`config.mk`:
```
export PLATFORM = ihp-sg13g2
export DESIGN_NAME = vram_port_scheduler
export DESIGN_NICKNAME = d
export VERILOG_FILES = /design/src/rtl/vram_port_scheduler.sv
export SDC_FILE = /design/constraint.sdc
export NUM_CORES = 1
export LEC_CHECK = 0
export ABC_AREA = 1
export BUFFER_PORTS_ARGS = -buffer_cell sg13g2_buf_2
export CAP_MARGIN = 20
export CORE_ASPECT_RATIO = 2
export CORE_MARGIN = 35
export CORE_UTILIZATION = 51
export DETAILED_ROUTE_END_ITERATION = 8
export PLACE_DENSITY = 0.95
export SLEW_MARGIN = 0
export SYNTH_ARGS = -nofsm -noshare
export SYNTH_HDL_FRONTEND = slang
export SYNTH_SLANG_ARGS = --single-unit
```
`constraint.sdc`:
```
create_clock -name clk -period 4.2 [get_ports clk]
set_clock_uncertainty 0.05 [all_clocks]
set_input_delay 0.84 -clock clk [delete_from_list [all_inputs] [get_ports clk]]
set_output_delay 0.84 -clock clk [all_outputs]
set_load 0.03 [all_outputs]
```
`src/rtl/vram_port_scheduler.sv`:
```
// Owns both ports of a simple dual-port VRAM: round-robin read arbitration with
// write-collision stalling, plus a host-write / clear-fill mux onto the write port.
module vram_port_scheduler #(
  parameter int ADDR_W = 14,
  parameter int DATA_W = 8
) (
  input  logic              clk,
  input  logic              rst_n,
  input  logic              rd0_valid,
  input  logic [ADDR_W-1:0] rd0_addr,
  output logic              rd0_ready,
  input  logic              rd1_valid,
  input  logic [ADDR_W-1:0] rd1_addr,
  output logic              rd1_ready,
  output logic              rsp0_valid,
  output logic [DATA_W-1:0] rsp0_data,
  output logic              rsp1_valid,
  output logic [DATA_W-1:0] rsp1_data,
  input  logic              wr_valid,
  input  logic [ADDR_W-1:0] wr_addr,
  input  logic [DATA_W-1:0] wr_data,
  output logic              wr_ready,
  input  logic              clear_start,
  input  logic [DATA_W-1:0] clear_value,
  output logic              clear_busy,
  output logic [ADDR_W-1:0] ram_waddr,
  output logic [DATA_W-1:0] ram_write_data,
  output logic              ram_write_en,
  output logic [ADDR_W-1:0] ram_raddr,
  input  logic [DATA_W-1:0] ram_read_data
);

  typedef enum logic {ST_IDLE, ST_CLEAR} state_t;

  state_t            r_state, w_state_nxt;
  logic [ADDR_W-1:0] r_clr_cnt, w_clr_cnt_nxt;
  logic [DATA_W-1:0] r_clr_val, w_clr_val_nxt;
  logic              r_last_grant;
  logic [ADDR_W-1:0] r_raddr;
  logic              r_rsp0, r_rsp1;
  logic              w_elig0, w_elig1, w_gnt0, w_gnt1;

  always_ff @(posedge clk or negedge rst_n) begin
    if (!rst_n) begin
      r_state   <= ST_IDLE;
      r_clr_cnt <= '0;
      r_clr_val <= '0;
    end else begin
      r_state   <= w_state_nxt;
      r_clr_cnt <= w_clr_cnt_nxt;
      r_clr_val <= w_clr_val_nxt;
    end
  end

  always_comb begin
    w_state_nxt    = r_state;
    w_clr_cnt_nxt  = r_clr_cnt;
    w_clr_val_nxt  = r_clr_val;
    wr_ready       = 1'b0;
    ram_write_en   = 1'b0;
    ram_waddr      = wr_addr;
    ram_write_data = wr_data;
    case (r_state)
      ST_IDLE: begin
        wr_ready     = rst_n;
        ram_write_en = rst_n & wr_valid;
        if (clear_start) begin
          w_state_nxt   = ST_CLEAR;
          w_clr_cnt_nxt = '0;
          w_clr_val_nxt = clear_value;
        end
      end
      ST_CLEAR: begin
        ram_write_en   = rst_n;
        ram_waddr      = r_clr_cnt;
        ram_write_data = r_clr_val;
        w_clr_cnt_nxt  = r_clr_cnt + 1'b1;
        if (r_clr_cnt == '1) w_state_nxt = ST_IDLE;
      end
      default: w_state_nxt = ST_IDLE;
    endcase
  end

  assign clear_busy = (r_state == ST_CLEAR);

  // A requester reading the word being written this cycle waits a cycle.
  assign w_elig0 = rst_n & rd0_valid & ~(ram_write_en & (rd0_addr == ram_waddr));
  assign w_elig1 = rst_n & rd1_valid & ~(ram_write_en & (rd1_addr == ram_waddr));
  assign w_gnt0  = w_elig0 & (~w_elig1 | r_last_grant);
  assign w_gnt1  = w_elig1 & (~w_elig0 | ~r_last_grant);

  assign rd0_ready = w_gnt0;
  assign rd1_ready = w_gnt1;
  assign ram_raddr = w_gnt0 ? rd0_addr : (w_gnt1 ? rd1_addr : r_raddr);

  always_ff @(posedge clk or negedge rst_n) begin
    if (!rst_n) begin
      r_last_grant <= 1'b1;
      r_raddr      <= '0;
      r_rsp0       <= 1'b0;
      r_rsp1       <= 1'b0;
    end else begin
      if (w_gnt0)      r_last_grant <= 1'b0;
      else if (w_gnt1) r_last_grant <= 1'b1;
      r_raddr <= ram_raddr;
      r_rsp0  <= w_gnt0;
      r_rsp1  <= w_gnt1;
    end
  end

  assign rsp0_valid = r_rsp0;
  assign rsp1_valid = r_rsp1;
  assign rsp0_data  = ram_read_data;
  assign rsp1_data  = ram_read_data;

endmodule

```
Word-level counts from Yosys, hierarchy flattened. Index checks and enable logic that the tools add are counted. W data, S select, Z words.

Input bits: 72. Word-level logic and storage cells: 44. Bits in registers: 40.

Multiplexer cells: 13. $add $sub $neg: 1. Bitwise operators: 17. Eq/ne operators: 4. Reductions and logical operators: 2.

Operators by type and width (number): $mux W14 (4); $eq A14 B14 Y1 (2); $pmux W14 S2 (1); $add A14 B1 Y14 const B (1); $eq A14 B14 Y1 const B (1); $and A1 B1 Y1 (9); $mux W8 (1); $not A1 Y1 (6); $mux W1 (5); $pmux W1 S2 (2); $ne A2 B2 Y1 const B (1); $or A1 B1 Y1 (2); $reduce_and A2 Y1 (1); $reduce_bool A2 Y1 (1).

Depth between registers and ports, before layout. Gate-level depths: netlist (run 1).

Depth after elaboration: 10. Gate-level depth with buffers: 17. Gate-level depth less buffers: 14.

Worst setup path after synthesis (run 1). OpenSTA, ideal clock, no wires.

Path type: input to output. Start: input wr_addr[10]. End: output rd1_ready. Path buffers: 1. Required time: 3.310 ns. Path slack: 1.292 ns. Stages on the path: 13. Arrival: 2.018 ns. Path through: nand2_1 nand2_1 nand2_1 nand2_1 nor2_1 nand2_1 nor2_2 nand2_2 nand3_1 buf_8 nand2_2 inv_1 nor2_1.

Cells in the longest elaborated chain, start to end: 8.

Ends and longest elaborated chain: start, declared (RTL line 20) `input logic [ADDR_W-1:0] wr_addr,`; $mux W14 (*) (RTL line 63) `case (r_state)`; named net ram_waddr[10] (RTL line 26) `output logic [ADDR_W-1:0] ram_waddr,`; $eq A14 B14 Y1 (RTL line 87) `assign w_elig0 = rst_n & rd0_valid & ~(ram_write_en & (rd0_addr == ram_waddr));`; $and A1 B1 Y1 (RTL line 87); $not A1 Y1 (RTL line 87); $and A1 B1 Y1 (RTL line 87); $not A1 Y1 (RTL line 90) `assign w_gnt1 = w_elig1 & (~w_elig0 | ~r_last_grant);`; $or A1 B1 Y1 (RTL line 90); $and A1 B1 Y1 (*) (RTL line 90); end, declared (RTL line 14) `output logic rd1_ready,`.

Mark *: on every way through the listed nets, which the timed path passes. The rest lies on a longest branch.

Worst setup path in the final report (run 1).
Start: register r_state, in the netlist clear_busy. End: output ram_raddr[11].

Cells in the longest elaborated chain, start to end: 10.

Ends and longest elaborated chain: start, declared (RTL line 35) `state_t r_state, w_state_nxt;`; start signal, assigned (RTL line 49) `r_state <= w_state_nxt;`; $mux W14 / $not A1 Y1 (equally long branches); $eq A14 B14 Y1 / $pmux W1 S2 (equally long branches) (RTL line 87, 63); $and A1 B1 Y1 (RTL line 87); $not A1 Y1 (RTL line 87); $and A1 B1 Y1 (RTL line 87); $not A1 Y1 (RTL line 90); $or A1 B1 Y1 (RTL line 90); $and A1 B1 Y1 (RTL line 90); $mux W14 (RTL line 94) `assign ram_raddr = w_gnt0 ? rd0_addr : (w_gnt1 ? rd1_addr : r_raddr);`; $mux W14 (*) (RTL line 94); end, declared (RTL line 29) `output logic [ADDR_W-1:0] ram_raddr,`.

Every way passes the cells marked *; elsewhere a longest branch is shown, timed or not.

==> impl_results.md, run 1 <==
- Max cap viols: 0
- Worst IR Drop VDD: 1.21 mV
- Fraction of layout cells with a size suffix above 1: 0.279
- N_diodes: 0
- Max-fanout violation count: 0
- Setup TNS: 0 ns
- Worst path arrival time: 2.52 ns
- Non-Filler Instances: 506
- Cell area power density: 159 mW/mm^2
- Drc violations: 0
- Tapcells: 0
- Area leader, netlist: dfrbpq_1
- Post-synthesis cell area: 0.00512 sq mm
- Post-cts hold buffer count: 0
- RePlAce Congestion: 0.604
- Post-CTS Setup Inserts: 0
- Worst Setup Start Kind: flop
- Fmax: 0.293 GHz
- Max_slew headroom: 0.858
- Critical Path End Type: output pin
- Most Crowded Layer GR: Metal2
- Initial core utilization: 0.533
- Vias in the first global route: 2,854
- GR Layer Usage Metal3: 0.0976
- DR vias/cell: 6.11
- Top-area cell type share of the netlist area: 0.383
- Run status: finished, final reports clean
- Final period utilization: 0.812
- Hold path depth: 2
- Routed via count: 3,090
- Register area share after synthesis: 0.383
- Cell count after synthesis: 395
- Layout fillers: 542
- Largest net degree at the start of global routing: 9
- Syn. warnings: 1
- RSZ-0062 raised after global routing: no
- Clock tree buffer depth: 2
- Port Buffers: 106
- Grt Metal4 use: 0.00342
- P_leak: 0.248 uW
- Required time of the worst setup path: 3.31 ns
- Slew @ Worst Pin: 0.356 ns
- Hold WC Path Type: flop to flop
- Yosys cell types: 25
- Antenna violations before repair: 0
- H-tree depth: 3
- Largest cells by area after synthesis: dfrbpq_1 (38%), nand2_1 (15%), nand3_1 (5.9%)
- Clk Latency, worst-skew pair: 0.24 ns
- TritonCTS Sinks: 40
- CTS tree: built
- 1st-iter DRT viols: 225
- Final-report setup violation count: 0
- NumNets Final: 580
- Total Routed Length: 15,000 microns
- Min Tclk post-route: 3.41 ns
- Remaining Overflow, GRT: 0
- Die area: 0.0298 sq mm
- R2R cell count: 15
- Die Ht: 212 microns
- Syn nets: 467
- Wire length per cell: 29.7 microns
- TritonRoute pass-1 iters: 5
- Core area: 0.00960 sq mm
- Worst-path clk slew: 0.04 ns
- Syn Area/Cell: 13.0 sq um
- Max-slew violation count: 0
- TritonCTS Buffers: 9
- Layout area overhead: 19.3%
- Post-DRT Antenna Nets: 0
- CP Class: flop to output pin
- FP Rows: 36
- Synthesized flop and latch total: 40
- Placed Cells incl. Taps: 497
- DPL Wire Length: 13,000 microns
- Hold Vio Cnt, Final: 0
- First-pass GRT wire length: 21,500 microns
- # resized after CTS: 0
- CP max FO: 8
- Metal2 Use GR: 0.177
- Gr usage total: 0.0675
- Top-Level Pins: 131
- Clock Tree Root: buf_4
- Die W: 141 microns
## cells by family after synthesis
family,after synthesis,synth area share
buffers and inverters,61,0.0933
muxes,16,0.0567
and+or+nand+nor,227,0.363
AOI/OAI and AO/OA,43,0.0812
DFF,40,0.383
xor gates and xnor gates,8,0.0227
## registers in the layout, summed over array words and instances (netlist names)
signal and cells:
r_last_grant 1, rsp1_valid 1, rsp0_valid 1, r_raddr 14, r_clr_cnt 14, clear_busy 1
r_clr_val 8
## cells in the mapped netlist
library cell / n
a21oi_2: 1
nand2_1: 104
nor2b_2: 1
mux2_1: 16
nor2b_1: 24
buf_2: 2
xor2_1: 2
a21oi_1: 29
nor2_1: 34
buf_4: 1
nor3_1: 4
nor2_2: 2
nand2b_1: 3
and3_1: 1
a22oi_1: 8
nand2_2: 21
dfrbpq_1: 40
inv_1: 29
inv_8: 1
buf_1: 24
nand3_1: 33
xnor2_1: 6
o21ai_1: 4
a221oi_1: 1
buf_8: 4
## per-stage QoR
stage	cell area, sq um	power, uW	util	hold slack (ns)	worst slack, ns
after floorplan	5120	725	-	0.222	1.29
after global placement	5970	801	0.622	0.249	1.11
after detailed placement	5970	810	0.622	0.257	1.04
after CTS	6100	974	0.636	0.271	0.823
after global routing	6100	1010	0.636	0.284	0.592
final	6100	973	0.636	0.266	0.791
## final cells by class
cell class	instances	area (sq um)	area share
multi-input cells	294	2680	0.439
flip-flops and latches	40	1960	0.321
repair buffers	133	1160	0.190
inverters	30	176	0.0288
clock buffers	9	131	0.0214
## metal layers
layer,vias to the layer above,wire length (microns),part of all wire
Metal2,1394,7640,0.51
Metal1,1501,-,-
Metal3,195,6200,0.41
Metal4,0,1210,0.080
Metal5,-,0,0
## power breakdown
group | internal, uW | total [uW] | switching, uW
logic | 89.8 | 232 | 143
clock network | 78.5 | 166 | 87.7
registers | 558 | 574 | 15.7
## final timing paths
kind | start | endpoint | slack (ns)
setup / recovery | clear_busy | ram_raddr[11] | 0.79
hold / removal | r_last_grant | r_last_grant | 0.27
setup reg to reg | clear_busy | r_raddr[11] | 1.88
hold reg to reg | r_last_grant | r_last_grant | 0.27
max in group asynchronous | rst_n | r_raddr[5] | 2.81
min in group asynchronous | rst_n | clear_busy | 0.98
## worst max-delay path, cell delays in order (launching register included)
cell and delay (ns):
dfrbpq_1 0.24, buf_1 0.21, buf_1 0.22, buf_1 0.19
nand2_1 0.09, nand2_2 0.08, xnor2_1 0.10, nor2_1 0.08
nand2_1 0.06, nor2_2 0.04, nand2_2 0.05, nand3_1 0.30
nand2_2 0.13, buf_1 0.20, nand2_1 0.10, nand2_1 0.06
buf_2 0.13
## placed cells by master (no fill, tap or decap), drive strengths merged, types with 3 or more instances in the layout
cell type	instances
buf	142
nand2	125
dfrbpq	40
nor2	36
nand3	33
inv	30
a21oi	30
nor2b	25
mux2	16
a22oi	8
xnor2	6
o21ai	4
nor3	4
nand2b	3
No activity file was read; power rests on OpenSTA's default activity.
==> run 2, diff against run 1 <==
clock period = 3.35 ns   (was 4.2 ns; I/O delays follow)
==> impl_results.md, run 2 (same netlist as run 1, synthesis figures left out) <==
- Run status: finished, final reports clean (unchanged)
- CP Class: flop to output pin (unchanged)
- Hold WC Path Type: flop to flop (unchanged)
- Post-cts hold buffer count: 0 (unchanged)
- Max_slew headroom: 0.879 (was 0.858)
- FP Rows: 36 (unchanged)
- Layout area overhead: 19.2% (was 19.3%)
- Largest net degree at the start of global routing: 9 (unchanged)
- Setup TNS: 0 ns (unchanged)
- Worst path cell trace: buf_2, buf_1, nand2_1, nand3_1, nand2_1, nor2_1, nand2_1, nor2_2, nand2_2, buf_1, nand2_2, buf_1, nor2b_1, nor2_1, nand2_1, nand2_1, buf_2 (was buf_1, buf_1, buf_1, nand2_1, nand2_2, xnor2_1, nor2_1, nand2_1, nor2_2, nand2_2, nand3_1, nand2_2, buf_1, nand2_1, nand2_1, buf_2)
- Drc violations: 0 (unchanged)
- RSZ-0062 raised after global routing: no (unchanged)
- Core area: 0.00960 sq mm (unchanged)
- Clock tree buffer depth: 2 (unchanged)
- Max cap viols: 0 (unchanged)
- FF-to-FF Start: clear_busy (unchanged)
- Min Tclk post-route: 2.93 ns
- Total Routed Length: 14,500 microns (was 15,000 microns)
- Most common cell after layout, fill and taps aside: buf_2 (unchanged)
- Routed via count: 2,982 (was 3,090)
- Worst setup path start: clear_busy (unchanged)
- Hold Vio Cnt, Final: 0 (unchanged)
- Wire length per cell: 28.6 microns (was 29.7 microns)
- Fmax: 0.341 GHz
- Post-DRT Antenna Nets: 0 (unchanged)
- H-tree depth: 3 (unchanged)
- Die area: 0.0298 sq mm (unchanged)
- Die Ht: 212 microns (unchanged)
- Antenna violations before repair: 0 (unchanged)
- Placed Cells incl. Taps: 496 (was 497)
- Clk Latency, worst-skew pair: 0.23 ns (was 0.24 ns)
- Fin worst setup slack: 0.421 ns (was 0.791 ns)
- Cell area power density: 198 mW/mm^2 (was 159 mW/mm^2)
- Critical Path End Type: output pin (unchanged)
- RePlAce Congestion: 0.591 (was 0.604)
- Biggest regs: r_clr_cnt: 14 flops, r_raddr: 14 flops, r_clr_val: 8 flops (unchanged)
- TritonCTS Sinks: 40 (unchanged)
- Worst Setup Start Kind: flop (unchanged)
- Clock Tree Root: buf_4 (unchanged)
- Post-CTS Setup Inserts: 0 (unchanged)
- P_leak: 0.253 uW (was 0.248 uW)
- N_diodes: 0 (unchanged)
- Die W: 141 microns (unchanged)
- Worst hold margin: 0.274 ns (was 0.266 ns)
- Crit-path leading delay family: simple AND/OR/NAND/NOR gates (unchanged)
- Worst IR Drop VDD: 3.27 mV (was 1.21 mV)
- TritonRoute pass-1 iters: 4 (was 5)
- Port Buffers: 106 (unchanged)
- Vias in the first global route: 2,843 (was 2,854)
- DPL Wire Length: 12,700 microns (was 13,000 microns)
- CTS tree: built (unchanged)
- Min-delay src: r_clr_val[7] (was r_last_grant)
- DR vias/cell: 5.90 (was 6.11)
- 1st-iter DRT viols: 221 (was 225)
- Final period utilization: 0.874
- Crit-path most repeated cell: nand2_1
- Final-report setup violation count: 0 (unchanged)
- Worst path arrival time: 2.21 ns (was 2.52 ns)
- Non-Filler Instances: 505 (was 506)
- WP buf/inv: 5 (unchanged)
- Worst slack, placed: 0.556 ns (was 1.04 ns)
- NumNets Final: 579 (was 580)
- Fraction of layout cells with a size suffix above 1: 0.281 (was 0.279)
- Remaining Overflow, GRT: 0 (unchanged)
- Max stage delay on crit path: 0.33 ns (was 0.30 ns)
- Max-fanout violation count: 0 (unchanged)
- # resized after CTS: 0 (unchanged)
- R2R Setup Slk: 1.32 ns (was 1.88 ns)
- TritonCTS Buffers: 9 (unchanged)
- Most frequent cells in the layout: buf_2 (107), nand2_1 (104), dfrbpq_1 (40) (was buf_2 (106), nand2_1 (104), dfrbpq_1 (40))
- Worst-path clk slew: 0.04 ns (about the same)
- Max-slew violation count: 0 (unchanged)
- CP max FO: 8 (unchanged)
- Top-Level Pins: 131 (unchanged)
- Gr usage total: 0.0652 (was 0.0675)
- Initial core utilization: 0.533 (unchanged)
- First-pass GRT wire length: 20,800 microns (was 21,500 microns)
- Worst path slowest cell: dfrbpq_1 (was nand3_1)
- Tapcells: 0 (unchanged)
- Required time of the worst setup path: 2.63 ns (was 3.31 ns)
- Slew @ Worst Pin: 0.303 ns (was 0.356 ns)
- Layout fillers: 522 (was 542)
## run 2: cell types whose count changed in the layout (fill, tap and decap cells not counted), sizes merged
cell	change
buf	-1
## run 2: area by class of cell
class                           count  area [sq um]  area share
Clock buffer                        9           131      0.0214
Inverter                           30           176      0.0289
Multi-Input combinational cell    294          2680       0.439
Sequential cell                    40          1960       0.321
Timing Repair Buffer              132          1150       0.189
## run 2: worst paths after layout
kind,to,cells after the start
worst max-delay path,ram_raddr[11],17
worst max register to register,r_raddr[11],16
worst min register to register,r_clr_val[7],1
worst min-delay path,r_clr_val[7],1
max in group asynchronous,clear_busy,5
min in group asynchronous,r_raddr[4],1
## run 2: per-layer routing
layer / wire length, microns / global-route usage / up-vias / share of wire
Metal1: - / - / 1499 / -
Metal2: 7370 / 0.166 / 1347 / 0.51
Metal3: 6070 / 0.0965 / 132 / 0.42
Metal4: 966 / 0.00521 / 4 / 0.067
Metal5: 50 / 0 / - / 0.0035
## run 2: where the power goes
group	internal [uW]	total (uW)	switching, uW
clock	98.3	200	102
combinational	113	287	175
sequential	700	719	19.1
total	911	1210	296
## run 2: through the flow
| stage | power (uW) | cell area, sq um | utilization |
|---|---|---|---|
| 3_5_place_dp | 1010 | 5970 | 0.622 |
| 6_report | 1210 | 6100 | 0.635 |
| 5_1_grt | 1250 | 6100 | 0.635 |
| 2_1_floorplan | 908 | 5120 | - |
| 3_3_place_gp | 1000 | 5970 | 0.622 |
| 4_1_cts | 1210 | 6100 | 0.635 |
==> run 3, diff against run 2 <==
ABC_AREA = unset   (was 1)
CORE_UTILIZATION = 50   (was 51)
==> impl_results.md, run 3 <==
- Run status: finished, final reports clean (unchanged)
- First-pass GRT wire length: 19,500 microns (was 20,800 microns)
- Top-Level Pins: 131 (unchanged)
- Fraction of layout cells with a size suffix above 1: 0.302 (was 0.281)
- Final-report setup violation count: 0 (unchanged)
- Final instance area: 0.00570 sq mm (was 0.00610 sq mm)
- N_diodes: 0 (unchanged)
- Worst path arrival time: 2.33 ns (was 2.21 ns)
- Cell count after synthesis: 285 (was 395)
- Tapcells: 0 (unchanged)
- DR WL Metal3: 5880 microns (was 6070 microns)
- Post-synth top cells: dfrbpq_1 (40), inv_1 (33), a221oi_1 (30), xnor2_1 (30), mux2_1 (29) (was nand2_1 (104), dfrbpq_1 (40), nor2_1 (34))
- Crit-path leading delay family: buffers and inverters (was simple AND/OR/NAND/NOR gates)
- Biggest regs: r_clr_cnt: 14 flops, r_raddr: 14 flops, r_clr_val: 8 flops (unchanged)
- Die area: 0.0290 sq mm (was 0.0298 sq mm)
- Worst setup path start: clear_busy (unchanged)
- CP max FO: 8 (unchanged)
- Crit-path most repeated cell: buf_1 (was nand2_1)
- Synthesized flop and latch total: 40 (unchanged)
- 1st-iter DRT viols: 207 (was 221)
- Wire length on Metal4: 776 microns (was 966 microns)
- RSZ-0062 raised after global routing: no (unchanged)
- FF-to-FF Start: clear_busy (unchanged)
- Total Routed Length: 13,900 microns (was 14,500 microns)
- Clock tree buffer depth: 2 (unchanged)
- CP Class: flop to output pin (unchanged)
- Placed cell areas: 0.00557 sq mm (was 0.00597 sq mm)
- Port Buffers: 106 (unchanged)
- P_leak: 0.247 uW (was 0.253 uW)
- Top_reg_cell synth: dfrbpq_1 (unchanged)
- # resized after CTS: 0 (unchanged)
- Fmax: 0.328 GHz (was 0.341 GHz)
- Worst-path clk slew: 0.04 ns (about the same)
- Number of cells on the critical path: 11 (was 17)
- Post-CTS Setup Inserts: 0 (unchanged)
- TritonCTS Sinks: 40 (unchanged)
- CTS tree: built (unchanged)
- Hold WC Path Type: flop to flop (unchanged)
- Antenna violations before repair: 0 (unchanged)
- Worst hold margin: 0.266 ns (was 0.274 ns)
- Max cap viols: 0 (unchanged)
- FP Rows: 35 (was 36)
- Routed via count: 2,546 (was 2,982)
- Layout area overhead: 19.2% (about the same)
- Vias in the first global route: 2,400 (was 2,843)
- Hold path depth: 2 (was 1)
- Max stage delay on crit path: 0.25 ns (was 0.33 ns)
- Max-slew violation count: 0 (unchanged)
- Worst path cell trace: buf_1, buf_1, mux2_1, xnor2_1, nand3_1, or4_1, buf_1, buf_1, a221oi_1, a221oi_1, buf_2 (was buf_2, buf_1, nand2_1, nand3_1, nand2_1, nor2_1, nand2_1, nor2_2, nand2_2, buf_1, nand2_2, buf_1, nor2b_1, nor2_1, nand2_1, nand2_1, buf_2)
- Worst IR Drop VDD: 5.66 mV (was 3.27 mV)
- Area leader, netlist: dfrbpq_1 (unchanged)
- Top-area cell type share of the netlist area: 0.410 (was 0.383)
- H-tree depth: 3 (unchanged)
- Worst Setup Start Kind: flop (unchanged)
- Post-cts hold buffer count: 0 (unchanged)
- Largest net degree at the start of global routing: 9 (unchanged)
- Post-synthesis cell area: 0.00478 sq mm (was 0.00512 sq mm)
- Yosys cell types: 24 (was 25)
- R2R Setup Slk: 1.20 ns (was 1.32 ns)
- Most common cell after layout, fill and taps aside: buf_2 (unchanged)
- RePlAce Congestion: 0.565 (was 0.591)
- Post-DRT Antenna Nets: 0 (unchanged)
- Final period utilization: 0.909 (was 0.874)
- Die Ht: 208 microns (was 212 microns)
- Worst path slowest cell: dfrbpq_1 (unchanged)
- TritonRoute pass-1 iters: 4 (unchanged)
- Initial core utilization: 0.526 (was 0.533)
- Clock Tree Root: buf_4 (unchanged)
- Syn Area/Cell: 16.8 sq um (was 13.0 sq um)
- Clk Latency, worst-skew pair: 0.22 ns (was 0.23 ns)
- TritonCTS Buffers: 9 (unchanged)
- Remaining Overflow, GRT: 0 (unchanged)
- Most frequent cells in the layout: buf_2 (107), dfrbpq_1 (40), inv_1 (33) (was buf_2 (107), nand2_1 (104), dfrbpq_1 (40))
- Slew @ Worst Pin: 0.249 ns (was 0.303 ns)
- Count leader, synth: dfrbpq_1 (was nand2_1)
- Min Tclk post-route: 3.05 ns (was 2.93 ns)
- Gr usage total: 0.0640 (was 0.0652)
- Max_slew headroom: 0.901 (was 0.879)
- WP buf/inv: 5 (unchanged)
- Largest cells by area after synthesis: dfrbpq_1 (41%), mux2_1 (11%), a221oi_1 (9.1%) (was dfrbpq_1 (38%), nand2_1 (15%), nand3_1 (5.9%))
- Drc violations: 0 (unchanged)
- Hold Vio Cnt, Final: 0 (unchanged)
- DPL Wire Length: 12,100 microns (was 12,700 microns)
- WL Metal2: 7260 microns (was 7370 microns)
- NumNets Final: 468 (was 579)
- Register area share after synthesis: 0.410 (was 0.383)
- Min-delay src: r_last_grant (was r_clr_val[7])
- Die W: 139 microns (was 141 microns)
- R2R cell count: 10 (was 16)
- Setup TNS: 0 ns (unchanged)
- DR vias/cell: 6.46 (was 5.90)
- Required time of the worst setup path: 2.63 ns (about the same)
- Wire length per cell: 35.3 microns (was 28.6 microns)
- Max-fanout violation count: 0 (unchanged)
- Cell area power density: 253 mW/mm^2 (was 198 mW/mm^2)
- Syn. warnings: 1 (unchanged)
- Critical Path End Type: output pin (unchanged)
- Syn nets: 357 (was 467)
- Core area: 0.00908 sq mm (was 0.00960 sq mm)
run 3: cell types whose count changed after synthesis, moves of 10 or more:
cell      change
nand2_1      -93
nand2_2      -21
nor2b_1      -19
nand3_1      -22
nor2_1       -25
a21oi_1      -25
o21ai_1      +10
mux2_1       +13
xnor2_1      +24
a221oi_1     +29
run 3: logic make-up after synthesis:
logic type,count (synthesis),share of synthesized area
flip-flops,40,0.410
buffers and inverters,67,0.117
AND/OR/NAND/NOR,64,0.123
multiplexers,32,0.123
XOR/XNOR,32,0.0972
AO/OA/AOI/OAI,50,0.130
run 3: worst paths after layout:
path	endpoint
setup / recovery	ram_raddr[7]
hold / removal	r_last_grant
setup reg to reg	r_raddr[7]
hold reg to reg	r_last_grant
max in group asynchronous	r_raddr[11]
min in group asynchronous	r_clr_cnt[0]
run 3: area by class of cell:
cell class	count	area, sq um
repair buffers	134	1170
inverters	33	180
fillers	472	3380
multi-input cells	178	2260
clock buffers	9	131
flip-flops and latches	40	1960
run 3: worst min-delay path: cells and delay by family (launching register included):
family	cells	cell delay [ns]
AO/OA/AOI/OAI	2	0.09
flip-flops	1	0.19
run 3: per-layer routing:
metal | up-vias | track usage | share of wire
Metal5 | - | 0 | 0
Metal4 | 0 | 0.00516 | 0.056
Metal3 | 124 | 0.0938 | 0.42
Metal2 | 1185 | 0.166 | 0.52
Metal1 | 1237 | - | -
run 3: through the flow:
step | power (uW) | cells | worst slack, ns | util
after floorplan | 1080 | 285 | 0.589 | -
after global placement | 1220 | 385 | 0.444 | 0.613
after detailed placement | 1240 | 385 | 0.392 | 0.613
after CTS | 1450 | 394 | 0.310 | 0.627
after global routing | 1500 | 394 | 0.123 | 0.627
final | 1440 | 394 | 0.304 | 0.627
run 3: where the power goes:
part	switching [uW]	internal (uW)
clock network	105	98.4
registers	52.9	746
logic	258	181
